File: config.mk
export PLATFORM = ihp-sg13g2
export DESIGN_NAME = imem_loader_flat
export DESIGN_NICKNAME = d
export VERILOG_FILES = /design/src/rtl/imem_loader_if.sv /design/src/rtl/imem_loader.sv /design/src/flat_wrapper.sv
export SDC_FILE = /design/constraint.sdc
export NUM_CORES = 1
export LEC_CHECK = 0
export ABC_AREA = 0
export BUFFER_PORTS_ARGS = -buffer_cell sg13g2_buf_2
export CORE_UTILIZATION = 58
export CTS_CLUSTER_SIZE = 4
export DETAILED_ROUTE_END_ITERATION = 10
export PLACE_DENSITY = 0.87
export SLEW_MARGIN = 10
export SYNTH_ARGS = -nofsm -noshare
export SYNTH_HDL_FRONTEND = slang
export SYNTH_SLANG_ARGS = --single-unit
File: constraint.sdc
create_clock -name i_clk -period 2.7 [get_ports i_clk]
set_input_delay 0.405 -clock i_clk [delete_from_list [all_inputs] [get_ports i_clk]]
set_output_delay 0.405 -clock i_clk [all_outputs]
set_load 0.05 [all_outputs]
File: src/rtl/imem_loader_if.sv
// Loader-side bus: byte-stream input, instruction-memory write port and session status.
interface imem_loader_if #(parameter int ADDR_W = 10) ();
    logic              start;
    logic              s_valid;
    logic [7:0]        s_data;
    logic              s_ready;
    logic              imem_we;
    logic [31:0]       imem_addr;
    logic [31:0]       imem_wdata;
    logic              cpu_hold;
    logic              busy;
    logic              done;
    logic              err;
    logic [ADDR_W:0]   word_count;

    modport master (
        output start, s_valid, s_data,
        input  s_ready, imem_we, imem_addr, imem_wdata, cpu_hold, busy, done, err, word_count
    );

    modport slave (
        input  start, s_valid, s_data,
        output s_ready, imem_we, imem_addr, imem_wdata, cpu_hold, busy, done, err, word_count
    );
endinterface

File: src/rtl/imem_loader.sv
// Byte stream -> 32-bit imem words, 1 word/5 cycles, holds CPU until a clean load; s_ready low outside LEN/DATA.
// IMEM_LOADER_CHECKSUM_EN adds a trailing XOR checksum byte that must match before DONE.
module imem_loader #(
    parameter int ADDR_W = 10
) (
    input  logic          i_clk,
    input  logic          i_reset,
    imem_loader_if.slave  bus
);

    localparam logic [2:0] S_IDLE  = 3'd0;
    localparam logic [2:0] S_LEN0  = 3'd1;
    localparam logic [2:0] S_LEN1  = 3'd2;
    localparam logic [2:0] S_DATA  = 3'd3;
    localparam logic [2:0] S_WRITE = 3'd4;
    localparam logic [2:0] S_DONE  = 3'd5;
    localparam logic [2:0] S_ERR   = 3'd6;
`ifdef IMEM_LOADER_CHECKSUM_EN
    localparam logic [2:0] S_CSUM  = 3'd7;
`endif

    // Comparison width wide enough for both the 16-bit length and the word index.
    localparam int              CW        = (ADDR_W + 1 > 17) ? ADDR_W + 1 : 17;
    localparam logic [CW-1:0]   MAX_WORDS = {{(CW-1){1'b0}}, 1'b1} << ADDR_W;

    logic [2:0]       r_state;
    logic [15:0]      r_len;
    logic [1:0]       r_bcnt;
    logic [31:0]      r_wdata;
    logic [ADDR_W:0]  r_word_idx;
    logic             r_cpu_hold;
    logic             r_err;
`ifdef IMEM_LOADER_CHECKSUM_EN
    logic [7:0]       r_csum;
`endif

    logic             w_hs;
    logic [15:0]      w_len_full;
    logic [ADDR_W:0]  w_idx_inc;
    logic             w_last;
    logic             w_len_zero;
    logic             w_len_ovf;

    always_comb begin
        bus.s_ready = (r_state == S_LEN0) || (r_state == S_LEN1) || (r_state == S_DATA);
`ifdef IMEM_LOADER_CHECKSUM_EN
        if (r_state == S_CSUM) bus.s_ready = 1'b1;
`endif
    end

    assign w_hs       = bus.s_valid & bus.s_ready;
    assign w_len_full = {bus.s_data, r_len[7:0]};
    assign w_idx_inc  = r_word_idx + 1'b1;
    assign w_last     = (CW'(w_idx_inc) == CW'(r_len));
    assign w_len_zero = (w_len_full == 16'd0);
    assign w_len_ovf  = (CW'(w_len_full) > MAX_WORDS);

    assign bus.imem_we    = (r_state == S_WRITE);
    assign bus.imem_addr  = 32'({r_word_idx, 2'b00});
    assign bus.imem_wdata = r_wdata;
    assign bus.cpu_hold   = r_cpu_hold;
    assign bus.busy       = (r_state != S_IDLE);
    assign bus.done       = (r_state == S_DONE);
    assign bus.err        = r_err;
    assign bus.word_count = r_word_idx;

    always_ff @(posedge i_clk or posedge i_reset) begin
        if (i_reset) begin
            r_state    <= S_IDLE;
            r_len      <= '0;
            r_bcnt     <= '0;
            r_wdata    <= '0;
            r_word_idx <= '0;
            r_cpu_hold <= 1'b1;
            r_err      <= 1'b0;
`ifdef IMEM_LOADER_CHECKSUM_EN
            r_csum     <= '0;
`endif
        end else begin
            case (r_state)
                S_IDLE: begin
                    if (bus.start) begin
                        r_state    <= S_LEN0;
                        r_err      <= 1'b0;
                        r_word_idx <= '0;
                        r_cpu_hold <= 1'b1;
                        r_bcnt     <= '0;
`ifdef IMEM_LOADER_CHECKSUM_EN
                        r_csum     <= '0;
`endif
                    end
                end
                S_LEN0: begin
                    if (w_hs) begin
                        r_len[7:0] <= bus.s_data;
                        r_state    <= S_LEN1;
                    end
                end
                S_LEN1: begin
                    if (w_hs) begin
                        r_len <= w_len_full;
                        if (w_len_zero) begin
`ifdef IMEM_LOADER_CHECKSUM_EN
                            r_state    <= S_CSUM;
`else
                            r_state    <= S_DONE;
                            r_cpu_hold <= 1'b0;
`endif
                        end else if (w_len_ovf) begin
                            r_state <= S_ERR;
                            r_err   <= 1'b1;
                        end else begin
                            r_state <= S_DATA;
                        end
                    end
                end
                S_DATA: begin
                    if (w_hs) begin
                        // Little-endian assembly: first byte of a word lands in [7:0].
                        r_wdata[{r_bcnt, 3'b000} +: 8] <= bus.s_data;
                        r_bcnt <= r_bcnt + 2'd1;
`ifdef IMEM_LOADER_CHECKSUM_EN
                        r_csum <= r_csum ^ bus.s_data;
`endif
                        if (r_bcnt == 2'd3) r_state <= S_WRITE;
                    end
                end
                S_WRITE: begin
                    r_word_idx <= w_idx_inc;
                    if (w_last) begin
`ifdef IMEM_LOADER_CHECKSUM_EN
                        r_state    <= S_CSUM;
`else
                        r_state    <= S_DONE;
                        r_cpu_hold <= 1'b0;
`endif
                    end else begin
                        r_state <= S_DATA;
                    end
                end
`ifdef IMEM_LOADER_CHECKSUM_EN
                S_CSUM: begin
                    if (w_hs) begin
                        if (bus.s_data == r_csum) begin
                            r_state    <= S_DONE;
                            r_cpu_hold <= 1'b0;
                        end else begin
                            r_state <= S_ERR;
                            r_err   <= 1'b1;
                        end
                    end
                end
`endif
                S_DONE:  r_state <= S_IDLE;
                S_ERR:   r_state <= S_IDLE;
                default: r_state <= S_IDLE;
            endcase
        end
    end

endmodule

File: src/flat_wrapper.sv
// flat-port wrapper written by rule: the top's interface ports become plain ports
module imem_loader_flat 
#(
    parameter int ADDR_W = 10
)
  (i_clk, i_reset, bus_start, bus_s_valid, bus_s_data, bus_s_ready, bus_imem_we, bus_imem_addr, bus_imem_wdata, bus_cpu_hold, bus_busy, bus_done, bus_err, bus_word_count);
  imem_loader_if #(.ADDR_W(ADDR_W)) bus_i ();
  input  logic i_clk;
  input  logic i_reset;
  input wire logic [$bits(bus_i.start)-1:0] bus_start;
  input wire logic [$bits(bus_i.s_valid)-1:0] bus_s_valid;
  input wire logic [$bits(bus_i.s_data)-1:0] bus_s_data;
  output wire logic [$bits(bus_i.s_ready)-1:0] bus_s_ready;
  output wire logic [$bits(bus_i.imem_we)-1:0] bus_imem_we;
  output wire logic [$bits(bus_i.imem_addr)-1:0] bus_imem_addr;
  output wire logic [$bits(bus_i.imem_wdata)-1:0] bus_imem_wdata;
  output wire logic [$bits(bus_i.cpu_hold)-1:0] bus_cpu_hold;
  output wire logic [$bits(bus_i.busy)-1:0] bus_busy;
  output wire logic [$bits(bus_i.done)-1:0] bus_done;
  output wire logic [$bits(bus_i.err)-1:0] bus_err;
  output wire logic [$bits(bus_i.word_count)-1:0] bus_word_count;
  assign bus_i.start = bus_start;
  assign bus_i.s_valid = bus_s_valid;
  assign bus_i.s_data = bus_s_data;
  assign bus_s_ready = bus_i.s_ready;
  assign bus_imem_we = bus_i.imem_we;
  assign bus_imem_addr = bus_i.imem_addr;
  assign bus_imem_wdata = bus_i.imem_wdata;
  assign bus_cpu_hold = bus_i.cpu_hold;
  assign bus_busy = bus_i.busy;
  assign bus_done = bus_i.done;
  assign bus_err = bus_i.err;
  assign bus_word_count = bus_i.word_count;
  imem_loader #(.ADDR_W(ADDR_W)) u_core (.i_clk(i_clk), .i_reset(i_reset), .bus(bus_i));
endmodule
==> results of run 1 <==
final cells by class:
| cell class | instances | area share [%] |
|---|---|---|
| Timing Repair Buffer | 94 | 11.4 |
| Tie cell | 21 | 2.14 |
| Sequential cell | 66 | 45.4 |
| Clock buffer | 17 | 5.50 |
| Inverter | 10 | 0.764 |
| Clock inverter | 14 | 1.07 |
| Multi-Input combinational cell | 201 | 33.8 |
worst max-delay path, cell delays in order (launching register included):
cell	delay, ns
dfrbpq_1	0.20
buf_1	0.13
nor2_1	0.19
nand2_1	0.20
inv_1	0.18
buf_2	0.19
state kept, by name, summed over array words and instances, names as in the netlist:
name,cells
u_core.bus.imem_wdata,32
u_core.r_len,16
u_core.bus.word_count,11
u_core.r_state,3
u_core.r_bcnt,2
u_core.bus.cpu_hold,1
u_core.bus.err,1
worst min-delay path by stage:
stage                                       startpoint                      endpoint  slack [ns]  depth (start not counted)
final                                        bus_start    u_core.bus.err$_DFFE_PP0P_        0.27                          2
after CTS                                    bus_start    u_core.bus.err$_DFFE_PP0P_        0.26                          2
after global routing                         bus_start    u_core.bus.err$_DFFE_PP0P_        0.25                          2
after global placement      u_core.bus.err$_DFFE_PP0P_    u_core.bus.err$_DFFE_PP0P_        0.27                          2
after detailed placement    u_core.bus.err$_DFFE_PP0P_    u_core.bus.err$_DFFE_PP0P_        0.28                          2
after floorplan           u_core.r_len[15]$_DFFE_PP0P_  u_core.r_len[15]$_DFFE_PP0P_        0.30                          1
layout by cell type, fill, tap and decap left out, types with 3 or more instances in the layout:
| cell | netlist | final |
|---|---|---|
| a21o_1 | 3 | 3 |
| a21oi_1 | 14 | 14 |
| buf_1 | 42 | 23 |
| buf_2 | 1 | 71 |
| buf_8 | 4 | 16 |
| dfrbpq_1 | 66 | 66 |
| inv_1 | 10 | 24 |
| mux2_1 | 53 | 53 |
| nand2_1 | 19 | 19 |
| nand2b_1 | 9 | 9 |
| nand3_1 | 16 | 16 |
| nor2_1 | 17 | 17 |
| nor2b_1 | 4 | 4 |
| nor3_1 | 8 | 8 |
| nor3_2 | 4 | 4 |
| nor4_1 | 5 | 5 |
| o21ai_1 | 21 | 21 |
| or4_1 | 3 | 3 |
| tielo | 1 | 21 |
| xnor2_1 | 7 | 7 |
| xor2_1 | 5 | 5 |
per-stage QoR:
step | hold slack (ns) | setup slack (ns) | utilization, % | instances | power, mW
6_report | 0.273 | 0.870 | 70.9 | 423 | 3.89
5_1_grt | 0.252 | 0.735 | 70.9 | 423 | 4.06
4_1_cts | 0.263 | 0.868 | 70.9 | 423 | 3.91
3_5_place_dp | 0.285 | 1.10 | 66.3 | 392 | 3.16
3_3_place_gp | 0.274 | 1.16 | 66.3 | 392 | 3.11
2_1_floorplan | 0.297 | 0.933 | - | 346 | 2.89
power by group through the flow:
stage                     Clock, mW  Combinational (mW)  Sequential [mW]
after floorplan                   0               0.695             2.19
after global placement            0                1.16             1.95
after detailed placement          0                1.20             1.96
after CTS                     0.756                1.20             1.95
after global routing          0.801                1.28             1.98
final                         0.744                1.20             1.95
logic make-up after synthesis:
kind of cell    share of synthesized area (%)
mux                                      15.7
compound gates                           6.40
simple gates                             14.3
other cells                             0.119
xor+xnor                                 2.84
buf+inv                                  7.79
flops                                    52.8
routing by layer:
metal   vias to the layer above  global-route usage (%)  wire, µm
Metal4                        0                       0       127
Metal5                        -                       0         0
Metal1                     1307                       -         -
Metal3                       31                    13.1      5140
Metal2                     1107                    21.0      6100
==> impl_metrics.ini, run 1 <==
[finish]
register_area_um2 = 3230
multi_input_area_um2 = 2410
nNetsFinal = 423
antennaDiodeCount = 0
nFillCells = 456
final_area_um2 = 7130
syn_to_final_growth_pct = 16.4
drive_gt1_share_pct = 22.5

[synth]
ys_seq_area_share_pct = 52.8
yosysWarnings = 1
syn-mean-instance-area_um2 = 18.8
netlist_area_um2 = 6120
ys_top_cells_by_area = dfrbpq_1 (53%), mux2_1 (16%), buf_1 (5.0%)
synth_cells = 326
synth_ff_type = dfrbpq_1
synth_common_cells = dfrbpq_1 (66), mux2_1 (53), buf_1 (42)
synth-seq-cells = 66
yosysUniqueCellTypes = 32
synth_top_area_cell = dfrbpq_1
synth.most_common_cell = dfrbpq_1
synth_top_area_share_pct = 52.8

[drt]
num_vias = 2445
viasPerCell = 5.78
ant_nets = 0
drt_wl_total_mm = 11.4
wl_per_cell_um = 26.9
drtPass1Iterations = 4
drtIter0Drc = 175
drc = 0

[worst_setup_path]
cp.required_ns = 2.30
setup.worst_path.end = bus_imem_we
rr_worst_depth = 6
worstSetupPathType = register to output port
reg2reg_to = u_core.r_state[1]$_DFFE_PP0P_
reg2reg_from = u_core.bus.word_count[3]$_DFFE_PP0P_
cp_max_fo = 7
end_kind = output port
worst-r2r-setup-slack_ns = 1.06
start_kind = register
crit_arrival_ns = 1.43
startpoint = u_core.r_state[1]$_DFFE_PP0P_

[run_status]
status = complete, but fails checks
violations = max-fanout violations

[clock_tree]
cts_tree = built
clock-root-buffer = buf_4
cts-htree-levels = 4
clockBufferDepth = 2
cts.sinks = 66
cts_hold_buffers = 0
cts_made_buffers = 17
clk_latency_ns = 0.33
clk_pin_slew_ns = 0.03
cts_resized = 0
cts_setup_buffers = 0

[power_and_ir_drop]
p_clk_share_pct = 19.1
p_leak_nw = 229
switching_share_pct = 30.6
intPower_mw = 2.70
powerDensity_nw_per_um2 = 546
power_frac_comb_pct = 30.9
ir_drop_v = 0.00435
p_sw_mw = 1.19
seq_power_share_pct = 50.0

[flow_run]
maxCapViolCount = 0

[floorplanning]
design.die.area_um2 = 19000
io_pins = 93
die_y_um = 138
core_um2 = 10000
die_x_um = 138
taps = 0
start_util_pct = 60.9
row_count = 26

[grt]
antenna_found_initial = 0
overflow = 0
grt_max_degree = 17
grtUsageTotal_pct = 8.28
grt_pass1_vias = 2514
grt_pass1_wl_mm = 17.6

[placed_design]
dpl.hpwl_mm = 8.71
place.gp.congestion = 0.538
port_buffers = 71
placed_area_um2 = 6660

[timing]
hold_viol = 0
fin_crit_ns = 1.83
max_freq_mhz = 546
clock_skew_ns = 0.00557
fin_crit_sh_pct = 67.8
drv_fanout = 1
rsz0062_at_grt = no
setup_viol = 0
finalMaxSlewViolations = 0
setup_tns_ns = 0
slew_headroom_pct = 83.6
tightest_slew_ns = 0.412

[worst_hold_path]
hp-class = input port to register
No activity file was read; power rests on OpenSTA's default activity.
==> run 2, diff against run 1 <==
--- a/config.mk
+++ b/config.mk
@@ -5,12 +5,12 @@
 export SDC_FILE = /design/constraint.sdc
 export NUM_CORES = 1
 export LEC_CHECK = 0
-export ABC_AREA = 0
+export ABC_AREA = 1
 export BUFFER_PORTS_ARGS = -buffer_cell sg13g2_buf_2
-export CORE_UTILIZATION = 58
+export CORE_UTILIZATION = 53
 export CTS_CLUSTER_SIZE = 4
 export DETAILED_ROUTE_END_ITERATION = 10
-export PLACE_DENSITY = 0.87
+export PLACE_DENSITY = 0.81
 export SLEW_MARGIN = 10
 export SYNTH_ARGS = -nofsm -noshare
 export SYNTH_HDL_FRONTEND = slang
==> constraint.sdc (replaced) <==
create_clock -name i_clk -period 1.8 [get_ports i_clk]
set_input_delay 0.27 -clock i_clk [delete_from_list [all_inputs] [get_ports i_clk]]
set_output_delay 0.27 -clock i_clk [all_outputs]
set_load 0.05 [all_outputs]
==> run 2 against run 1 <==
- the run still ends with max-fanout violations unresolved
- largest power group unchanged
- via count grew 15%
- register-to-register slack lost 0.93 ns
- clock skew shrank 0.0024 ns
- combinational power grew 91%
==> impl_metrics.ini, run 2 <==
[run_status]
status = complete, but fails checks
violations = max-fanout violations

[placed_design]
place.gp.congestion = 0.514
dpl.hpwl_mm = 9.35
pre_cts_ws_ns = 0.172
port_buffers = 71
placed_area_um2 = 6510
placed_cells = 461

[finish]
antennaDiodeCount = 0
drive_gt1_share_pct = 19.4
final_common_cell = nand2_1
nNetsFinal = 494
final_cell_mix = nand2_1 (101), buf_2 (73), o21ai_1 (66), dfrbpq_1 (66), inv_1 (46)
largest_reg_flops = 32
instances_no_fill = 494
final_area_um2 = 7000
syn_to_final_growth_pct = 19.1

[drt]
drtPass1Iterations = 4
drt_wl_total_mm = 12.0
drtIter0Drc = 218
viasPerCell = 5.68
num_vias = 2805
ant_nets = 0
wl_per_cell_um = 24.3
drc = 0

[floorplanning]
core_um2 = 10700
die_y_um = 140
taps = 0
row_count = 27
die_x_um = 140
start_util_pct = 55.0
design.die.area_um2 = 19700
io_pins = 93

[timing]
tightest_slew_ns = 0.335
setup_viol = 0
slew_headroom_pct = 86.7
drv_fanout = 1
hold_viol = 0
max_freq_mhz = 598
setup_tns_ns = 0
setup_ws_ns = 0.129
fin_crit_sh_pct = 92.8
clock_skew_ns = 0.00319
fin_crit_ns = 1.67
finalMaxSlewViolations = 0

[clock_tree]
clockBufferDepth = 2
clk_pin_slew_ns = 0.03
cts_made_buffers = 17
cts_resized = 0
cts.sinks = 66
cts_hold_buffers = 0
clock-root-buffer = buf_4
cts-htree-levels = 4
cts_setup_buffers = 0
cts_tree = built
clk_latency_ns = 0.33

[synth]
syn-mean-instance-area_um2 = 15.2
netlist_area_um2 = 5880
yosysWarnings = 1
synth_common_cells = nand2_1 (101), dfrbpq_1 (66), o21ai_1 (66)
ys_seq_area_share_pct = 55.0
ys_top_cells_by_area = dfrbpq_1 (55%), nand2_1 (12%), o21ai_1 (10%)
synth_top_area_cell = dfrbpq_1
synth_cells = 387
synth.most_common_cell = nand2_1
synth_ff_type = dfrbpq_1
synth-seq-cells = 66
synth_top_area_share_pct = 55.0
yosysUniqueCellTypes = 22

[worst_setup_path]
startpoint = u_core.bus.word_count[1]$_DFFE_PP0P_
worstSetupPathType = register to register
reg2reg_to = u_core.bus.cpu_hold$_DFFE_PP1P_
setup.worst_path.end = u_core.bus.cpu_hold$_DFFE_PP1P_
cp_max_fo = 8
rr_worst_depth = 14
start_kind = register
cp.required_ns = 2.01
reg2reg_from = u_core.bus.word_count[1]$_DFFE_PP0P_
end_kind = register
worst-r2r-setup-slack_ns = 0.13
crit_arrival_ns = 1.88

[power_and_ir_drop]
p_leak_nw = 270
ir_drop_v = 0.0121
power_mw = 6.51
powerDensity_nw_per_um2 = 931

[grt]
grt_busiest_layer = Metal2
grt_pass1_wl_mm = 18.5
antenna_found_initial = 0
grtUsagemetal3_pct = 13.1
grtUsageTotal_pct = 8.48
grt_use_metal2_pct = 21.3
grt_pass1_vias = 2785
overflow = 0
grt_max_degree = 17
grt.metal4_usage_pct = 0.473

[worst_hold_path]
hp-class = input port to register

[flow_run]
maxCapViolCount = 0
run 2: metal layers:
layer | routed length (µm) | vias to the layer above | part of all wire, %
Metal5 | 0 | - | 0
Metal4 | 604 | 0 | 5.0
Metal3 | 5260 | 77 | 44
Metal2 | 6120 | 1270 | 51
Metal1 | - | 1458 | -
run 2: metrics by stage:
stage	util, %	hold WS (ns)
3_5_place_dp	61.0	0.280
4_1_cts	65.3	0.211
5_1_grt	65.5	0.224
6_report	65.5	0.222
2_1_floorplan	-	0.266
3_3_place_gp	61.0	0.277
run 2: cells by family after synthesis:
| group | synth area share, % |
|---|---|
| AOI/OAI and AO/OA | 11.3 |
| buffers and inverters | 8.92 |
| xor gates and xnor gates | 2.96 |
| other | 0.123 |
| DFF | 55.0 |
| and+or+nand+nor | 21.7 |
run 2: final cells by class:
type	count	area, µm²
inverter	32	174
clock buffer	17	392
tie	21	152
multi-input combinational	245	2110
fill	548	3680
sequential	66	3230
timing repair buffer	99	858
clock inverter	14	76.2
run 2: power breakdown:
group	internal, mW	total, mW	switching, mW
Sequential	2.81	3.11	0.304
Clock	0.692	1.11	0.420
Combinational	0.660	2.29	1.63
run 2: worst max-delay path, cell delays in order (launching register included):
cell and delay, ns:
dfrbpq_1 0.27, nand2_2 0.09, nor3_2 0.13, nand4_1 0.23, nor2_1 0.12, nand2_1 0.09
nand2_1 0.07, nand2b_1 0.06, nand2_1 0.04, nor2b_1 0.11, nand3_1 0.12, nand2_2 0.06
nand3_1 0.07, nand2_1 0.05, nand2_1 0.04
run 2: worst min-delay path by stage:
stage                                                from                               endpoint  slack [ns]  depth (start not counted)
detailed placement        u_core.bus.cpu_hold$_DFFE_PP1P_        u_core.bus.cpu_hold$_DFFE_PP1P_        0.28                          2
CTS                                           bus_s_valid           u_core.r_len[14]$_DFFE_PP0P_        0.21                          3
global placement    u_core.bus.imem_wdata[23]$_DFFE_PP0P_  u_core.bus.imem_wdata[23]$_DFFE_PP0P_        0.28                          2
global route                                  bus_s_valid           u_core.r_len[14]$_DFFE_PP0P_        0.22                          3
finish                                        bus_s_valid           u_core.r_len[14]$_DFFE_PP0P_        0.22                          3
floorplan                 u_core.bus.cpu_hold$_DFFE_PP1P_        u_core.bus.cpu_hold$_DFFE_PP1P_        0.27                          2
